## src/rtl/mux2_1_2bit_arbiter.sv

```systemverilog
// Round-robin arbiter for two valid/ready requesters sharing one registered 2:1 mux output.
// Define MUX_ARB_STATS_EN to add saturating per-requester grant counters (grant_cnt0/1).
module mux2_1_2bit_arbiter #(
  parameter int WIDTH     = 2,
  parameter int MAX_BURST = 4,
  parameter int CNT_W     = 8
) (
  input  logic             clk,
  input  logic             reset_L,
  input  logic             req0_valid,
  input  logic [WIDTH-1:0] req0_data,
  output logic             req0_ready,
  input  logic             req1_valid,
  input  logic [WIDTH-1:0] req1_data,
  output logic             req1_ready,
  output logic             out_valid,
  output logic [WIDTH-1:0] out_data,
  input  logic             out_ready,
  output logic             selec,
  output logic             busy
`ifdef MUX_ARB_STATS_EN
  ,
  output logic [CNT_W-1:0] grant_cnt0,
  output logic [CNT_W-1:0] grant_cnt1
`endif
);

  localparam int BC_W = $clog2(MAX_BURST + 1);

  typedef enum logic [1:0] {IDLE, GRANT0, GRANT1} state_t;

  state_t           r_state;
  logic             r_last_grant;
  logic [BC_W-1:0]  r_beat_cnt;
  logic             r_out_valid;
  logic [WIDTH-1:0] r_out_data;

  logic             w_granted;
  logic             w_gnt_id;
  logic             w_out_free;
  logic             w_own_valid;
  logic             w_oth_valid;
  logic [WIDTH-1:0] w_own_data;
  logic             w_xfer;
  logic [BC_W-1:0]  w_cnt_inc;
  logic             w_burst_done;
  logic             w_release;
  logic             w_enter;
  logic             w_enter_id;

  assign w_granted    = (r_state != IDLE);
  assign w_gnt_id     = (r_state == GRANT1);
  assign w_out_free   = !r_out_valid || out_ready;
  assign w_own_valid  = w_gnt_id ? req1_valid : req0_valid;
  assign w_oth_valid  = w_gnt_id ? req0_valid : req1_valid;
  assign w_own_data   = w_gnt_id ? req1_data : req0_data;

  assign req0_ready   = (r_state == GRANT0) && w_out_free;
  assign req1_ready   = (r_state == GRANT1) && w_out_free;
  assign w_xfer       = (req0_valid && req0_ready) || (req1_valid && req1_ready);

  assign w_cnt_inc    = r_beat_cnt + BC_W'(1);
  assign w_burst_done = w_xfer && (w_cnt_inc == BC_W'(MAX_BURST));
  assign w_release    = !w_own_valid || w_burst_done;

  // Next grant target: fresh arbitration from IDLE, or hand-over / re-grant on release.
  always_comb begin
    w_enter    = 1'b0;
    w_enter_id = 1'b0;
    case (r_state)
      IDLE: begin
        w_enter    = req0_valid || req1_valid;
        w_enter_id = (req0_valid && req1_valid) ? !r_last_grant : req1_valid;
      end
      GRANT0, GRANT1: begin
        if (w_release) begin
          if (w_oth_valid) begin
            w_enter    = 1'b1;
            w_enter_id = !w_gnt_id;
          end else if (w_burst_done) begin
            w_enter    = 1'b1;
            w_enter_id = w_gnt_id;
          end
        end
      end
      default: ;
    endcase
  end

  always_ff @(posedge clk or negedge reset_L) begin
    if (!reset_L) begin
      r_state      <= IDLE;
      r_last_grant <= 1'b1;
      r_beat_cnt   <= '0;
      r_out_valid  <= 1'b0;
      r_out_data   <= '0;
    end else begin
      if (w_enter) begin
        r_state      <= w_enter_id ? GRANT1 : GRANT0;
        r_last_grant <= w_enter_id;
        r_beat_cnt   <= '0;
      end else if (w_granted && w_release) begin
        r_state      <= IDLE;
        r_beat_cnt   <= '0;
      end else if (w_xfer) begin
        r_beat_cnt   <= w_cnt_inc;
      end

      if (w_xfer) begin
        r_out_data  <= w_own_data;
        r_out_valid <= 1'b1;
      end else if (out_ready) begin
        r_out_valid <= 1'b0;
      end
    end
  end

  assign out_valid = r_out_valid;
  assign out_data  = r_out_data;
  assign selec     = w_gnt_id;
  assign busy      = w_granted;

`ifdef MUX_ARB_STATS_EN
  logic [CNT_W-1:0] r_grant_cnt0;
  logic [CNT_W-1:0] r_grant_cnt1;

  // Counts every grant entry, including a re-grant after a full burst.
  always_ff @(posedge clk or negedge reset_L) begin
    if (!reset_L) begin
      r_grant_cnt0 <= '0;
      r_grant_cnt1 <= '0;
    end else if (w_enter) begin
      if (!w_enter_id && (r_grant_cnt0 != '1)) r_grant_cnt0 <= r_grant_cnt0 + CNT_W'(1);
      if (w_enter_id && (r_grant_cnt1 != '1))  r_grant_cnt1 <= r_grant_cnt1 + CNT_W'(1);
    end
  end

  assign grant_cnt0 = r_grant_cnt0;
  assign grant_cnt1 = r_grant_cnt1;
`else
  logic w_unused_cnt_w;
  assign w_unused_cnt_w = (CNT_W > 0);
`endif

endmodule

```

## config.mk

```make
export PLATFORM = asap7
export DESIGN_NAME = mux2_1_2bit_arbiter
export DESIGN_NICKNAME = d
export VERILOG_FILES = /design/src/rtl/mux2_1_2bit_arbiter.sv
export SDC_FILE = /design/constraint.sdc
export NUM_CORES = 1
export LEC_CHECK = 0
export ABC_AREA = 1
export BUFFER_PORTS_ARGS = -buffer_cell BUFx2_ASAP7_75t_R
export CORE_MARGIN = 2
export CORE_UTILIZATION = 58
export CORNER = BC
export CTS_CLUSTER_SIZE = 28
export DETAILED_ROUTE_END_ITERATION = 6
export GPL_TIMING_DRIVEN = 0
export PLACE_DENSITY_LB_ADDON = 0.05
export SETUP_SLACK_MARGIN = 10.0
export SLEW_MARGIN = 0
export SYNTH_ARGS = -nofsm -noshare
export SYNTH_HDL_FRONTEND = slang
export SYNTH_SLANG_ARGS = --single-unit
export TNS_END_PERCENT = 10
```

## constraint.sdc

```tcl
# times in ps, capacitances in fF
create_clock -name clk -period 417 [get_ports clk]
set_input_delay 62.55 -clock clk [delete_from_list [all_inputs] [get_ports clk]]
set_output_delay 62.55 -clock clk [all_outputs]
set_load 1 [all_outputs]
```

## asap7_excerpts/config.mk

```make
# Excerpt of asap7/config.mk
# The design's config.mk overrides what is set with ?=.
export DONT_USE_CELLS          = *x1p*_ASAP7* *xp*_ASAP7*
export DONT_USE_CELLS          += SDF* ICG*
export MIN_ROUTING_LAYER       ?= M2
export MIN_CLK_ROUTING_LAYER   ?= M4
export MAX_ROUTING_LAYER       ?= M7
```

## asap7_excerpts/tech.lef

```lef
# Excerpt of asap7/lef/asap7_tech_1x_201209.lef
LAYER M1
  TYPE ROUTING ;
  DIRECTION VERTICAL ;
  PITCH 0.036 ;
  WIDTH 0.018 ;
END M1
LAYER M2
  TYPE ROUTING ;
  DIRECTION HORIZONTAL ;
  WIDTH 0.018 ;
  PITCH 0.045 0.036 ;
END M2
LAYER M3
  TYPE ROUTING ;
  DIRECTION VERTICAL ;
  PITCH 0.036 ;
  WIDTH 0.018 ;
END M3
LAYER M4
  TYPE ROUTING ;
  DIRECTION HORIZONTAL ;
  PITCH 0.048 ;
  WIDTH 0.024 ;
END M4
LAYER M5
  TYPE ROUTING ;
  DIRECTION VERTICAL ;
  PITCH 0.048 ;
  WIDTH 0.024 ;
END M5
LAYER M6
  TYPE ROUTING ;
  DIRECTION HORIZONTAL ;
  PITCH 0.064 ;
  WIDTH 0.032 ;
END M6
LAYER M7
  TYPE ROUTING ;
  DIRECTION VERTICAL ;
  PITCH 0.064 ;
  WIDTH 0.032 ;
  TYPE ROUTING ;
  DIRECTION VERTICAL ;
END M7
# Excerpt of asap7/lef/asap7sc7p5t_28_R_1x_220121a.lef
SITE asap7sc7p5t
  CLASS CORE ;
  SIZE 0.054 BY 0.270 ;
END asap7sc7p5t
```

## asap7_excerpts/setRC.tcl

```tcl
# Excerpt of asap7/setRC.tcl
# Resistance in kohm and capacitance in fF, per um of wire. Final timing uses extracted values instead.
set_layer_rc -layer M2 -resistance 4.62311E-02 -capacitance 1.84542E-01
set_layer_rc -layer M3 -resistance 3.63251E-02 -capacitance 1.53955E-01
set_layer_rc -layer M4 -resistance 2.03083E-02 -capacitance 1.89434E-01
set_layer_rc -layer M5 -resistance 1.93005E-02 -capacitance 1.71593E-01
set_layer_rc -layer M6 -resistance 1.18619E-02 -capacitance 1.76146E-01
set_layer_rc -layer M7 -resistance 1.25311E-02 -capacitance 1.47030E-01
set_wire_rc -signal -resistance 3.23151E-02 -capacitance 1.73323E-01
set_wire_rc -clock -resistance 5.13971E-02 -capacitance 1.44549E-01
```

## asap7_excerpts/cells.lib

```liberty
/* Excerpt of the cell library that the flow read, with its values unchanged. Cells: for some kinds
   of gate, the type with the most total area after synthesis of the first run. Some cells of the
   worst setup path after synthesis of the first run are included. Delay tables are given for some
   arcs of that path, cut to the rows and columns near its slews and loads. All files have the units
   and conditions of the first. Everything else is left out. */
/* asap7/lib/NLDM/asap7sc7p5t_AO_RVT_FF_nldm_211120.lib.gz */
library (asap7sc7p5t_AO_RVT_FF_nldm_211120) {
  delay_model : table_lookup;
  capacitive_load_unit (1,ff);
  leakage_power_unit : "1pW";
  time_unit : "1ps";
  voltage_unit : "1V";
  nom_temperature : 0;
  nom_voltage : 0.77;
  operating_conditions (PVT_0P77V_0C) {
    process : 1;
    temperature : 0;
    voltage : 0.77;
  }
  lu_table_template (delay_template_7x7_x1) {
    variable_1 : input_net_transition;
    variable_2 : total_output_net_capacitance;
  }
  cell (AO21x1_ASAP7_75t_R) {
    area : 0.08748;
    leakage_power () {
      value : 82.0151;
    }
    pin (Y) {
      direction : output;
      function : "(A1 * A2) + (B)";
    }
    pin (A1) {
      direction : input;
      capacitance : 0.620008;
    }
    pin (A2) {
      direction : input;
      capacitance : 0.634173;
    }
    pin (B) {
      direction : input;
      capacitance : 0.634463;
    }
  }
  cell (AOI21x1_ASAP7_75t_R) {
    area : 0.11664;
    pin (Y) {
      direction : output;
      function : "(!A1 * !B) + (!A2 * !B)";
      timing () {
        related_pin : "A2";
        timing_sense : negative_unate;
        timing_type : combinational;
        cell_rise (delay_template_7x7_x1) {
          index_1 ("5, 10, 20");
          index_2 ("1.44, 2.88, 5.76, 11.52");
          values ( \
            "9.43794, 13.1391, 20.4504, 35.0378", \
            "10.6628, 14.3608, 21.6687, 36.3202", \
            "12.7651, 16.7629, 24.143, 38.7732" \
          );
        }
      }
    }
    pin (A1) {
      direction : input;
      capacitance : 1.23979;
    }
    pin (A2) {
      direction : input;
      capacitance : 1.08977;
    }
    pin (B) {
      direction : input;
      capacitance : 1.24162;
    }
  }
}
/* asap7/lib/NLDM/asap7sc7p5t_OA_RVT_FF_nldm_211120.lib.gz */
library (asap7sc7p5t_OA_RVT_FF_nldm_211120) {
  lu_table_template (delay_template_7x7_x1) {
    variable_1 : input_net_transition;
    variable_2 : total_output_net_capacitance;
  }
  cell (OAI21x1_ASAP7_75t_R) {
    area : 0.11664;
    leakage_power () {
      value : 91.5746;
    }
    pin (Y) {
      direction : output;
      function : "(!A1 * !A2) + (!B)";
      timing () {
        related_pin : "A1";
        timing_sense : negative_unate;
        timing_type : combinational;
        cell_rise (delay_template_7x7_x1) {
          index_1 ("20, 40, 80");
          index_2 ("2.88, 5.76");
          values ( \
            "17.9575, 25.3339", \
            "23.2044, 31.831", \
            "30.5066, 41.588" \
          );
        }
      }
      timing () {
        related_pin : "A2";
        timing_sense : negative_unate;
        timing_type : combinational;
        cell_rise (delay_template_7x7_x1) {
          index_1 ("20, 40");
          index_2 ("0.72, 1.44, 2.88");
          values ( \
            "10.6223, 12.7978, 16.8088", \
            "13.2696, 15.9262, 20.5735" \
          );
        }
      }
    }
    pin (A1) {
      direction : input;
      capacitance : 1.23921;
    }
    pin (A2) {
      direction : input;
      capacitance : 1.07892;
    }
    pin (B) {
      direction : input;
      capacitance : 1.37889;
    }
  }
}
/* asap7/lib/NLDM/asap7sc7p5t_SIMPLE_RVT_FF_nldm_211120.lib.gz */
library (asap7sc7p5t_SIMPLE_RVT_FF_nldm_250407) {
  lu_table_template (delay_template_7x7) {
    variable_1 : input_net_transition;
    variable_2 : total_output_net_capacitance;
  }
  cell (NAND2x2_ASAP7_75t_R) {
    area : 0.1458;
    pin (Y) {
      direction : output;
      function : "(!A) + (!B)";
      timing () {
        related_pin : "B";
        timing_sense : negative_unate;
        timing_type : combinational;
        cell_fall (delay_template_7x7) {
          index_1 ("20, 40");
          index_2 ("5.76, 11.52");
          values ( \
            "13.9841, 20.1783", \
            "17.5801, 25.558" \
          );
        }
      }
    }
    pin (A) {
      direction : input;
      capacitance : 2.09909;
    }
    pin (B) {
      direction : input;
      capacitance : 2.22176;
    }
  }
  cell (NOR3x1_ASAP7_75t_R) {
    area : 0.16038;
    pin (Y) {
      direction : output;
      function : "(!A * !B * !C)";
      timing () {
        related_pin : "C";
        timing_sense : negative_unate;
        timing_type : combinational;
        cell_fall (delay_template_7x7) {
          index_1 ("20, 40, 80");
          index_2 ("0.72, 1.44");
          values ( \
            "13.9144, 15.9371", \
            "18.2195, 20.7894", \
            "24.1915, 27.4813" \
          );
        }
      }
    }
    pin (A) {
      direction : input;
      capacitance : 1.43523;
    }
    pin (B) {
      direction : input;
      capacitance : 1.39649;
    }
    pin (C) {
      direction : input;
      capacitance : 1.3572;
    }
  }
}
/* asap7/lib/NLDM/asap7sc7p5t_SEQ_RVT_FF_nldm_220123.lib */
library (asap7sc7p5t_SEQ_RVT_FF_nldm_220123) {
  cell (DFFASRHQNx1_ASAP7_75t_R) {
    area : 0.37908;
    leakage_power () {
      value : 190.671;
    }
    pin (QN) {
      direction : output;
      function : "IQN";
    }
    pin (CLK) {
      direction : input;
      capacitance : 0.503152;
    }
    pin (D) {
      direction : input;
      capacitance : 0.623429;
    }
    pin (RESETN) {
      direction : input;
      capacitance : 0.802909;
    }
    pin (SETN) {
      direction : input;
      capacitance : 1.16446;
    }
    ff (IQN,IQNN) {
      clear : "!SETN";
      clocked_on : "CLK";
      next_state : "!D";
      preset : "!RESETN";
    }
  }
}
```

Yosys cells after proc, flatten, opt, wreduce, memory -nomap -nowiden
Index checks and enable logic that the tools add are counted.
- register bits: 9
- latch bits: 0
- bits in writable memories: 0
- memory bits (read-only): 0
- output and inout port bits: 7
- logic and storage cells: 50
- memories: 0
- add/sub/neg operators: 1
- multipliers: 0
- divide/modulo/power cells: 0
- order comparisons: 0
- equal/unequal tests: 3
- shift operators: 0
- multiplexer cells: 20
- bitwise logic cells: 0
- reduce and logical (&&, ||, !) cells: 21
- operators with widths (operator ; count):
    $mux 1 ; 11
    $mux 3 ; 3
    $mux 2 ; 4
    $logic_and 1x1->1 ; 7
    $reduce_bool 2->1 ; 3
    $logic_not 1->1 ; 4
    $logic_or 1x1->1 ; 4
    $pmux 1 s2 ; 2
    $add 3x1->3 const B ; 1
    $eq 3x3->1 const B ; 1
    $reduce_bool 3->1 ; 1
    $eq 2x1->1 const B ; 1
    $eq 2x2->1 const B ; 1
    $logic_not 2->1 ; 1
    $reduce_or 2->1 ; 1

Longest topological paths before layout
Gate-level depths: netlist of the first run.
- depth after elaboration: 12
- depth in mapped cells: 10
- mapped depth without buffers: 9

Worst setup path before layout of the first run
OpenSTA, ideal clock, no wires.
- path kind: input to register
- start point: input out_ready
- end point: register r_state[1]
- setup time: 15.5 ps
- data arrival time: 184.2 ps
- path slack: 217.2 ps
- stages on the path: 7
- buffers on the path: 0
- path through: NOR2x1 > NOR3x1 > OAI21x1 > AOI21x1 > AOI21x1 > NAND2x2 > OAI21x1
- longest elaborated chain between the ends: 11
- elaborated cells on any way between the ends: 20
- those cells by class: 10 x mux; 10 x reduce/logical
- RTL lines (item ; RTL line ; source):
    start, declared ; 18 ; input logic out_ready,
    $logic_or 1x1->1 (*) ; 53 ; assign w_out_free = !r_out_valid || out_ready;
    $logic_and 1x1->1 (on tied branches) ; 58, 59 ;
    $logic_and 1x1->1 ; 60 ; assign w_xfer = (req0_valid && req0_ready) || (req1_valid && req1_ready);
    $logic_or 1x1->1 (*) ; 60 ;
    $logic_and 1x1->1 (*) ; 63 ; assign w_burst_done = w_xfer && (w_cnt_inc == BC_W'(MAX_BURST));
    $mux 1 ; 80 ; end else if (w_burst_done) begin
    $mux 1 ; 77 ; if (w_oth_valid) begin
    $mux 1 ; 76 ; if (w_release) begin
    $pmux 1 s2 ; 70 ; case (r_state)
    $mux 2 ; 99 ; r_state <= w_enter_id ? GRANT1 : GRANT0;
    $mux 2 ; 98 ; if (w_enter) begin
    end signal, assigned ; 99 ;
    end, declared ; 32 ; state_t r_state;
Mark *: on every way between the ends. The rest lies on a longest branch, timed or not.
A chain may end at the register's enable or synchronous reset.

Worst setup path in the final report of the first run
- start point: register r_state[1]
- end point: output req1_ready
- longest elaborated chain between the ends: 2
- RTL lines (item ; RTL line ; source):
    $eq 2x2->1 ; 59 ; assign req1_ready = (r_state == GRANT1) && w_out_free;
    $logic_and 1x1->1 ; 59 ;
    end, declared ; 15 ; output logic req1_ready,
Every way passes these cells.

Cells and area after synthesis of the first run, for the excerpt's cell types
- instances and area (library cell ; count ; area of all instances (um^2)):
    DFFASRHQNx1 ; 9 ; 3.412
    OAI21x1 ; 7 ; 0.816
    AO21x1 ; 8 ; 0.700
    NAND2x2 ; 4 ; 0.583
    AOI21x1 ; 4 ; 0.467
    NOR3x1 ; 2 ; 0.321
    types not in the excerpt (14) ; 47 ; 3.791
    all cells ; 81 ; 10.089

Slew, load and delay along the worst setup path after synthesis of the first run
OpenSTA, ideal clock, no wires.
- path kind: input to register
- input arrival: 62.6 ps
- arc by arc (library cell ; arc ; transitions ; slew at the input (ps) ; fanout ; load (fF) ; arc delay (ps) ; arrival at the output (ps)):
    NOR2x1 ; B->Y ; fall->rise ; 0.0 ; 6 ; 6.94 ; 20.6 ; 83.2
    NOR3x1 ; C->Y ; rise->fall ; 43.8 ; 1 ; 1.22 ; 20.6 ; 103.8
    OAI21x1 ; A1->Y ; fall->rise ; 22.0 ; 5 ; 4.50 ; 22.7 ; 126.5
    AOI21x1 ; A2->Y ; rise->fall ; 33.5 ; 2 ; 2.33 ; 13.8 ; 140.3
    AOI21x1 ; A2->Y ; fall->rise ; 18.6 ; 2 ; 3.30 ; 17.5 ; 157.8
    NAND2x2 ; B->Y ; rise->fall ; 25.4 ; 5 ; 6.58 ; 15.9 ; 173.7
    OAI21x1 ; A2->Y ; fall->rise ; 21.6 ; 1 ; 0.62 ; 10.5 ; 184.2
- data arrival time: 184.2 ps
- required time: 401.5 ps
- path slack: 217.2 ps

==> run_results.csv, run 1 <==
group,metric,value,unit
logic_synthesis,synth_area_leaders,"DFFASRHQNx1, OAI21x1, AO21x1, NOR2x1, INVx1",
logic_synthesis,synthDominantCellAreaShare,0.338,
critical_path,path_buf_inv,2,
timing,rsz0062_at_grt,"false",
critical_path,path_class,"reg -> out",
cells_and_area,layout_commonest_cell,"BUFx2",
cts,cts.path.max_buffers,2,
timing,holdWs,31.2,ps
critical_path,slowest_delay,58,ps
floorplanning,dieWidth,8.17,um
critical_path,path_cells,"INVx4 -> NAND2x2 -> NOR2x2 -> BUFx2",
timing,finalClockSkew,1.87,ps
cells_and_area,fin_nets,118,
cts,cts_hold_buf,0,
timing,fmax,4.56,GHz
cells_and_area,antenna_cells,0,
detailed_routing,ant_nets,0,
grt,grt_usage,0.0357,
cts,cts_inserted_buffers,3,
cts,clk_pin_slew,13,ps
detailed_routing,dr.pass1.iters,2,
timing,period_share,0.525,
critical_path,cp.arrival,157,ps
logic_synthesis,syn_area,10.1,um^2
critical_path,critPathCaptureType,"primary output",
detailed_routing,wl,190,um
timing,fin_crit,219,ps
floorplanning,io_pins,16,
grt,grt_pass1_vias,697,
floorplanning,initial_core_util,0.650,
hold_path,hp-class,"in -> async",
critical_path,crit_path_max_fanout,10,
cts,clock_sinks,9,
logic_synthesis,ys_ff_latch,9,
cells_and_area,drive_above_1_share,0.333,
critical_path,path_delay_family,"flip-flops",
cells_and_area,area_growth,25.3,%
floorplanning,fp.coreArea,15.5,um^2
floorplanning,die_y,8.17,um
placement,place.gp.congestion,0.503,
power_and_ir_drop,powerDensity,18800,nW/um^2
detailed_routing,drt_drc_violations_left,0,
critical_path,critPathRequiredTime,354,ps
detailed_routing,wire_per_inst,1.40,um
flow_run,maxCapViolations,0,
timing,fin_tns_setup,0,ps
cells_and_area,fin_area,12.6,um^2
floorplanning,die_area,66.7,um^2
placement,dpl_cell_area,12.3,um^2
detailed_routing,avgViaCountPerCell,5.47,
logic_synthesis,yosys.area.top_type,"DFFASRHQNx1",
critical_path,start_kind,"register",
logic_synthesis,synthesis.instances,81,
timing,setup_viol,0,
critical_path,startpoint,"r_state[1]$_DFFE_PN0P_",
critical_path,r2r_start,"r_state[1]$_DFFE_PN0P_",
grt,grt_pass1_wl,310,um
detailed_routing,drt_iter0_drc,61,
logic_synthesis,yosys.cell_types.count,20,
grt,grt_max_degree,11,
cts,clk_latency,28,ps
timing,slew_headroom,0.848,
placement,dpl.cell_count,132,
logic_synthesis,avgSynthCellArea,0.125,um^2
grt,grt_overflow,0,
timing,hold_viol,0,
floorplanning,rows,14,
cts,cts_tree,"built",
timing,report.final.slew_viol_count,0,
placement,port_buffers,15,
cells_and_area,layout_common_cells,"BUFx2, INVx1, DFFASRHQNx1, TIEHIx1",
detailed_routing,num_vias,744,
cells_and_area,finalNonFillerCells,136,
power_and_ir_drop,irDropWorstVdd,4.17,mV
critical_path,slowest_stage,"DFFASRHQNx1",
logic_synthesis,yosysSeqAreaShare,0.338,
power_and_ir_drop,p_leak,6.04,nW
cts,cts_max_level,1,
cts,cts.repair.resized,0,
placement,place.detailed.hpwl,160,um
logic_synthesis,ys_warn_count,1,
run_status,outcome,"completed",
critical_path,r2r_slack,207,ps
cts,post-cts-setup-buffer-count,0,
timing,worst_pin_slew,48.6,ps
cts,cts-root-buf,"BUFx2",
-- sequential cells by signal, indices dropped and copies added, names as in the netlist --
name          cells
out_data          2
out_valid         1
r_beat_cnt        3
r_last_grant      1
r_state           2
-- synthesized netlist by cell type --
library cell,n
OA21x2,2
OA211x2,1
DFFASRHQNx1,9
NOR2x2,2
NAND2x1,7
INVx4,1
INVx1,15
AND2x2,4
AND3x1,2
NOR3x1,2
TIEHIx1,1
AOI21x1,4
BUFx6f,1
AO21x1,8
NAND2x2,4
NAND3x1,1
OAI21x1,7
XOR2x2,1
NOR2x1,8
OR2x2,1
-- per-stage QoR --
step | worst slack (ps) | utilization | total power [W]
final | 198 | 0.815 | 0.000238
after global routing | 190 | 0.815 | 0.000248
after CTS | 197 | 0.815 | 0.000239
after detailed placement | 193 | 0.796 | 0.000216
after global placement | 195 | 0.796 | 0.000213
after floorplan | 217 | - | 0.000188
-- cell families (layout without fill, tap and decap cells) --
group,after synthesis,after routing,share of synthesized area
other cells,1,9,0.00434
buf+inv,17,36,0.0882
flops,9,9,0.338
xor+xnor,1,1,0.0159
compound gates,22,22,0.228
simple gates,31,31,0.325
-- where the power goes --
| group | internal (W) | total (W) | switching [W] |
|---|---|---|---|
| clock | 0.0000127 | 0.0000236 | 0.0000109 |
| combinational | 0.0000643 | 0.000157 | 0.0000926 |
| sequential | 0.0000465 | 0.0000577 | 0.0000112 |
| total | 0.000123 | 0.000238 | 0.000115 |
-- routing by layer --
metal / wire, um / global-route usage
M7: 0 / 0
M6: 0 / 0
M5: 11 / 0.0136
M4: 17 / 0.0158
M3: 86 / 0.0669
M2: 75 / 0.0782
-- area by class of cell --
cell class              count  area (um^2)
tie cells                   9        0.394
fillers                    82         2.87
clock buffers               4        0.292
repair buffers             15         1.09
flip-flops and latches      9         3.41
multi-input cells          54         5.74
inverters                  16        0.744
plain buffers               1        0.146
well taps                  28        0.816
-- path summary, 6_finish.rpt --
check,end,cells after the start
max,req1_ready,4
min,out_data[1]$_DFFE_PN0P_,1
max reg2reg,r_state[1]$_DFFE_PN0P_,8
min reg2reg,r_state[0]$_DFFE_PN0P_,2
max in group asynchronous,r_last_grant$_DFFE_PN1P_,1
min in group clk,r_state[0]$_DFFE_PN0P_,2
Power figures use the tool's default switching activity.
==> inputs of run 2 (changes only) <==
--- a/config.mk
+++ b/config.mk
@@ -8,7 +8,7 @@
 export ABC_AREA = 1
 export BUFFER_PORTS_ARGS = -buffer_cell BUFx2_ASAP7_75t_R
 export CORE_MARGIN = 2
-export CORE_UTILIZATION = 58
+export CORE_UTILIZATION = 54
 export CORNER = BC
 export CTS_CLUSTER_SIZE = 28
 export DETAILED_ROUTE_END_ITERATION = 6
==> constraint.sdc (replaced) <==
# times in ps, capacitances in fF
create_clock -name clk -period 230 [get_ports clk]
set_input_delay 34.5 -clock clk [delete_from_list [all_inputs] [get_ports clk]]
set_output_delay 34.5 -clock clk [all_outputs]
set_load 1 [all_outputs]
==> run_results.csv, run 2 (same netlist as run 1, synthesis figures left out) <==
group,metric,value,unit
cts,cts_tree,"built",
cells_and_area,fillCellCount,103,
cts,clk_pin_slew,13,ps
floorplanning,rows,15,
critical_path,crit_path_max_fanout,10,
cts,clock_sinks,9,
timing,hold_viol,0,
detailed_routing,wirelength_m2,68,um
flow_run,maxCapViolations,0,
cells_and_area,fin_nets,118,
timing,rsz0062_at_grt,"false",
timing,worst_pin_slew,48.3,ps
critical_path,path_class,"reg -> reg",
critical_path,critPathRequiredTime,245,ps
cts,clk_latency,28,ps
cells_and_area,drive_above_1_share,0.333,
timing,fin_tns_setup,0,ps
detailed_routing,wl,175,um
cells_and_area,largest_reg_flops,3,
timing,fin_crit,210,ps
cells_and_area,area_growth,25.9,%
timing,period_share,0.913,
timing,setup_viol,0,
floorplanning,dieWidth,8.32,um
cells_and_area,layout_common_cells,"BUFx2, INVx1, DFFASRHQNx1, TIEHIx1",
cts,post-cts-setup-buffer-count,0,
timing,report.final.slew_viol_count,0,
detailed_routing,wire_per_inst,1.27,um
grt,grt_usage,0.0328,
cts,cts-root-buf,"BUFx2",
detailed_routing,m3WireLength,79,um
cts,cts.path.max_buffers,2,
cts,cts_max_level,1,
placement,port_buffers,15,
critical_path,rr_endpoint,"r_state[1]$_DFFE_PN0P_",
power_and_ir_drop,powerDensity,33800,nW/um^2
detailed_routing,avgViaCountPerCell,5.07,
timing,fmax,4.76,GHz
detailed_routing,num_vias,700,
timing,finalClockSkew,1.77,ps
power_and_ir_drop,irDropWorstVdd,7.76,mV
critical_path,r2r_start,"r_state[1]$_DFFE_PN0P_",
critical_path,cp.arrival,225,ps
cells_and_area,fin_area,12.7,um^2
placement,place.gp.congestion,0.504,
grt,grt_pass1_wl,286,um
cells_and_area,largest-register,"r_beat_cnt",
floorplanning,initial_core_util,0.584,
cells_and_area,layout_commonest_cell,"BUFx2",
critical_path,critPathCaptureType,"register",
placement,place.detailed.hpwl,156,um
hold_path,hp-class,"in -> async",
floorplanning,fp.coreArea,17.3,um^2
grt,grt_max_degree,11,
detailed_routing,wl_m4,15,um
timing,slew_headroom,0.849,
detailed_routing,dr.pass1.iters,2,
grt,grt_pass1_vias,663,
cts,cts_inserted_buffers,3,
cells_and_area,antenna_cells,0,
critical_path,reg2reg_depth,8,
cts,cts.repair.resized,0,
detailed_routing,drt_iter0_drc,16,
critical_path,r2r_slack,20,ps
detailed_routing,drt_drc_violations_left,0,
placement,dpl_cell_area,12.4,um^2
floorplanning,io_pins,16,
power_and_ir_drop,p_leak,6.04,nW
floorplanning,die_area,69.3,um^2
detailed_routing,ant_nets,0,
grt,grt_overflow,0,
critical_path,start_kind,"register",
floorplanning,die_y,8.32,um
cts,cts_hold_buf,0,
run_status,outcome,"completed",
## run 2: cell counts in the layout (fill, tap and decap cells not counted)
Identical to the previous run, type by type.
## run 2: layout make-up
class / instances / area (um^2) / share of cell area
Timing Repair Buffer: 15 / 1.09 / 0.0861
Clock buffer: 4 / 0.292 / 0.0230
Buffer: 1 / 0.146 / 0.0115
Tie cell: 9 / 0.394 / 0.0310
Sequential cell: 9 / 3.41 / 0.269
Multi-Input combinational cell: 54 / 5.74 / 0.452
Tap cell: 30 / 0.875 / 0.0689
Inverter: 16 / 0.744 / 0.0586
## run 2: per-stage QoR
| stage | utilization | hold slack [ps] | setup WS, ps | total power, W | instances |
|---|---|---|---|---|---|
| 6_report | 0.735 | 2.91 | 20.1 | 0.000429 | 138 |
| 5_1_grt | 0.735 | 2.31 | 12.8 | 0.000448 | 138 |
| 4_1_cts | 0.735 | 2.96 | 19.4 | 0.000433 | 138 |
| 3_5_place_dp | 0.718 | 39.3 | 20.8 | 0.000390 | 134 |
| 3_3_place_gp | 0.718 | 39.2 | 23.7 | 0.000386 | 134 |
| 2_1_floorplan | - | 8.71 | 35.7 | 0.000341 | 89 |
## run 2: power breakdown
part,internal (W),leakage (nW),switching [W]
Sequential,0.0000842,0.991,0.0000195
Clock,0.0000230,0.174,0.0000202
Combinational,0.000117,4.87,0.000165
Total,0.000224,6.04,0.000205
## run 2: critical path, stage by stage, from the launching register on
cell	delay, ps
DFFASRHQNx1	59
INVx4	12
NAND2x2	23
NOR3x1	15
OAI21x1	24
AOI21x1	15
AOI21x1	18
NAND2x2	16
OAI21x1	11
## run 2: layer usage
metal  GRT usage  vias to the layer above  share of wire
M1             -                      297              -
M2        0.0635                      365           0.39
M3        0.0626                       27           0.45
M4        0.0174                       11          0.086
M5        0.0170                        0          0.063
M6             0                        0              0
M7             0                        -              0
## run 2: worst max-delay path by stage
stage	startpoint	end	slack, ps	cells after the start
6_report	r_state[1]$_DFFE_PN0P_	r_state[1]$_DFFE_PN0P_	20	8
5_1_grt	r_state[1]$_DFFE_PN0P_	r_state[1]$_DFFE_PN0P_	13	8
4_1_cts	r_state[1]$_DFFE_PN0P_	r_state[1]$_DFFE_PN0P_	19	8
3_5_place_dp	r_state[1]$_DFFE_PN0P_	r_state[1]$_DFFE_PN0P_	21	8
3_3_place_gp	r_state[1]$_DFFE_PN0P_	r_state[1]$_DFFE_PN0P_	24	8
2_1_floorplan	r_state[1]$_DFFE_PN0P_	r_state[1]$_DFFE_PN0P_	36	8
==> inputs of run 3 (changes only) <==
--- a/config.mk
+++ b/config.mk
@@ -8,13 +8,14 @@
 export ABC_AREA = 1
 export BUFFER_PORTS_ARGS = -buffer_cell BUFx2_ASAP7_75t_R
 export CORE_MARGIN = 2
-export CORE_UTILIZATION = 54
+export CORE_UTILIZATION = 45
 export CORNER = BC
 export CTS_CLUSTER_SIZE = 28
 export DETAILED_ROUTE_END_ITERATION = 6
 export GPL_TIMING_DRIVEN = 0
 export PLACE_DENSITY_LB_ADDON = 0.05
 export SETUP_SLACK_MARGIN = 10.0
+export SKIP_LAST_GASP = 1
 export SLEW_MARGIN = 0
 export SYNTH_ARGS = -nofsm -noshare
 export SYNTH_HDL_FRONTEND = slang
==> run_results.csv, run 3 (same netlist as run 1, synthesis figures left out) <==
group,metric,value,unit
placement,dpl_cell_area,12.5,um^2
grt,grt_pass1_wl,316,um
critical_path,reg2reg_depth,8,
timing,setup_ws,26.6,ps
timing,fmax,4.92,GHz
timing,hold_viol,0,
power_and_ir_drop,p_total,0.000434,W
cells_and_area,finalNonFillerCells,141,
power_and_ir_drop,p_leak,6.12,nW
critical_path,slowest_stage,"DFFASRHQNx1",
cts,clock_sinks,9,
timing,fin_crit,203,ps
grt,grt_max_degree,11,
run_status,outcome,"completed",
cells_and_area,largest-register,"r_beat_cnt",
cts,cts_inserted_buffers,3,
detailed_routing,avgViaCountPerCell,5.07,
cts,cts-root-buf,"BUFx2",
floorplanning,initial_core_util,0.503,
timing,setup_viol,0,
placement,place.detailed.hpwl,159,um
floorplanning,die_y,8.74,um
critical_path,slowest_delay,54,ps
critical_path,path_class,"reg -> reg",
floorplanning,rows,16,
cts,cts.repair.resized,0,
placement,dpl.cell_count,136,
critical_path,rr_endpoint,"r_beat_cnt[2]$_DFFE_PN0P_",
cts,clk_pin_slew,13,ps
cells_and_area,largest_reg_flops,3,
timing,fin_tns_setup,0,ps
floorplanning,dieWidth,8.74,um
detailed_routing,wl,186,um
cts,cts_tree,"built",
critical_path,critPathCaptureType,"register",
hold_path,hp-class,"in -> async",
detailed_routing,dr.pass1.iters,3,
cells_and_area,area_growth,27.3,%
critical_path,crit_path_max_fanout,10,
timing,report.final.slew_viol_count,0,
critical_path,start_kind,"register",
cells_and_area,layout_common_cells,"BUFx2, INVx1, DFFASRHQNx1, TIEHIx1",
grt,grt_pass1_vias,732,
power_and_ir_drop,irDropWorstVdd,8.16,mV
placement,pre_cts_ws,22.3,ps
placement,port_buffers,15,
critical_path,r2r_start,"r_state[1]$_DFFE_PN0P_",
detailed_routing,drt_iter0_drc,5,
detailed_routing,wire_per_inst,1.32,um
timing,rsz0062_at_grt,"false",
placement,place.gp.congestion,0.492,
detailed_routing,m3WireLength,82,um
timing,worst_pin_slew,48.3,ps
cells_and_area,drive_above_1_share,0.339,
grt,grt_overflow,0,
grt,grt_usage,0.0323,
floorplanning,die_area,76.3,um^2
flow_run,maxCapViolations,0,
critical_path,cp.arrival,218,ps
timing,finalClockSkew,1.46,ps
detailed_routing,drt_drc_violations_left,0,
cts,cts_max_level,1,
cells_and_area,layout_commonest_cell,"BUFx2",
cts,cts.path.max_buffers,2,
detailed_routing,ant_nets,0,
cells_and_area,antenna_cells,0,
cells_and_area,fin_area,12.8,um^2
floorplanning,io_pins,16,
timing,period_share,0.884,
timing,slew_headroom,0.849,
critical_path,r2r_slack,27,ps
detailed_routing,top_layer,"M5",
critical_path,critPathRequiredTime,245,ps
cells_and_area,fin_nets,119,
power_and_ir_drop,powerDensity,33800,nW/um^2
critical_path,path_cells,"INVx4 -> NAND2x2 -> NOR3x1 -> OAI21x1 -> AOI21x1 -> AOI21x1 -> NAND2x2 -> NOR2x1",
detailed_routing,wirelength_m2,79,um
detailed_routing,wl_m4,14,um
cts,clk_latency,29,ps
floorplanning,fp.coreArea,20.1,um^2
detailed_routing,num_vias,715,
[run 3: worst max path at each step]
stage	startpoint	end	slack, ps	depth (start not counted)
floorplan	r_state[1]$_DFFE_PN0P_	r_state[1]$_DFFE_PN0P_	36	8
global placement	r_state[1]$_DFFE_PN0P_	r_state[0]$_DFFE_PN0P_	23	8
detailed placement	r_state[1]$_DFFE_PN0P_	r_state[1]$_DFFE_PN0P_	22	8
CTS	r_state[1]$_DFFE_PN0P_	r_beat_cnt[2]$_DFFE_PN0P_	21	8
global route	r_state[1]$_DFFE_PN0P_	r_state[1]$_DFFE_PN0P_	14	8
finish	r_state[1]$_DFFE_PN0P_	r_beat_cnt[2]$_DFFE_PN0P_	27	8
[run 3: what timing repair did]
item                       CTS  global route
setup endpoints to repair    0             1
hold buffers                 0             0
setup buffers                0             1
[run 3: stage by stage]
step / utilization / hold WS, ps
after floorplan: - / 8.71
after global placement: 0.621 / 39.3
after detailed placement: 0.621 / 39.3
after CTS: 0.636 / 3.37
after global routing: 0.640 / 3.09
final: 0.640 / 3.28
[run 3: where the power goes]
group | switching (W) | internal [W]
Clock | 0.0000210 | 0.0000230
Combinational | 0.000168 | 0.000120
Sequential | 0.0000177 | 0.0000842
Total | 0.000206 | 0.000227
[run 3: area by class of cell]
class	instances	area [um^2]
Buffer	1	0.146
Clock buffer	4	0.292
Inverter	16	0.744
Tap cell	32	0.933
Timing Repair Buffer	16	1.18
Fill cell	116	7.22
Tie cell	9	0.394
Sequential cell	9	3.41
Multi-Input combinational cell	54	5.74
[run 3: worst max-delay path, delay by kind of cell (launching register included)]
kind	cells	cell delay, ps
flops	1	54
buf+inv	1	11
simple gates	4	63
compound gates	3	56
[run 3: per-layer routing]
metal / up-vias / global-route usage
M2: 374 / 0.0726
M6: 0 / 0
M7: - / 0
M3: 29 / 0.0568
M5: 0 / 0.0166
M1: 299 / -
M4: 13 / 0.0127
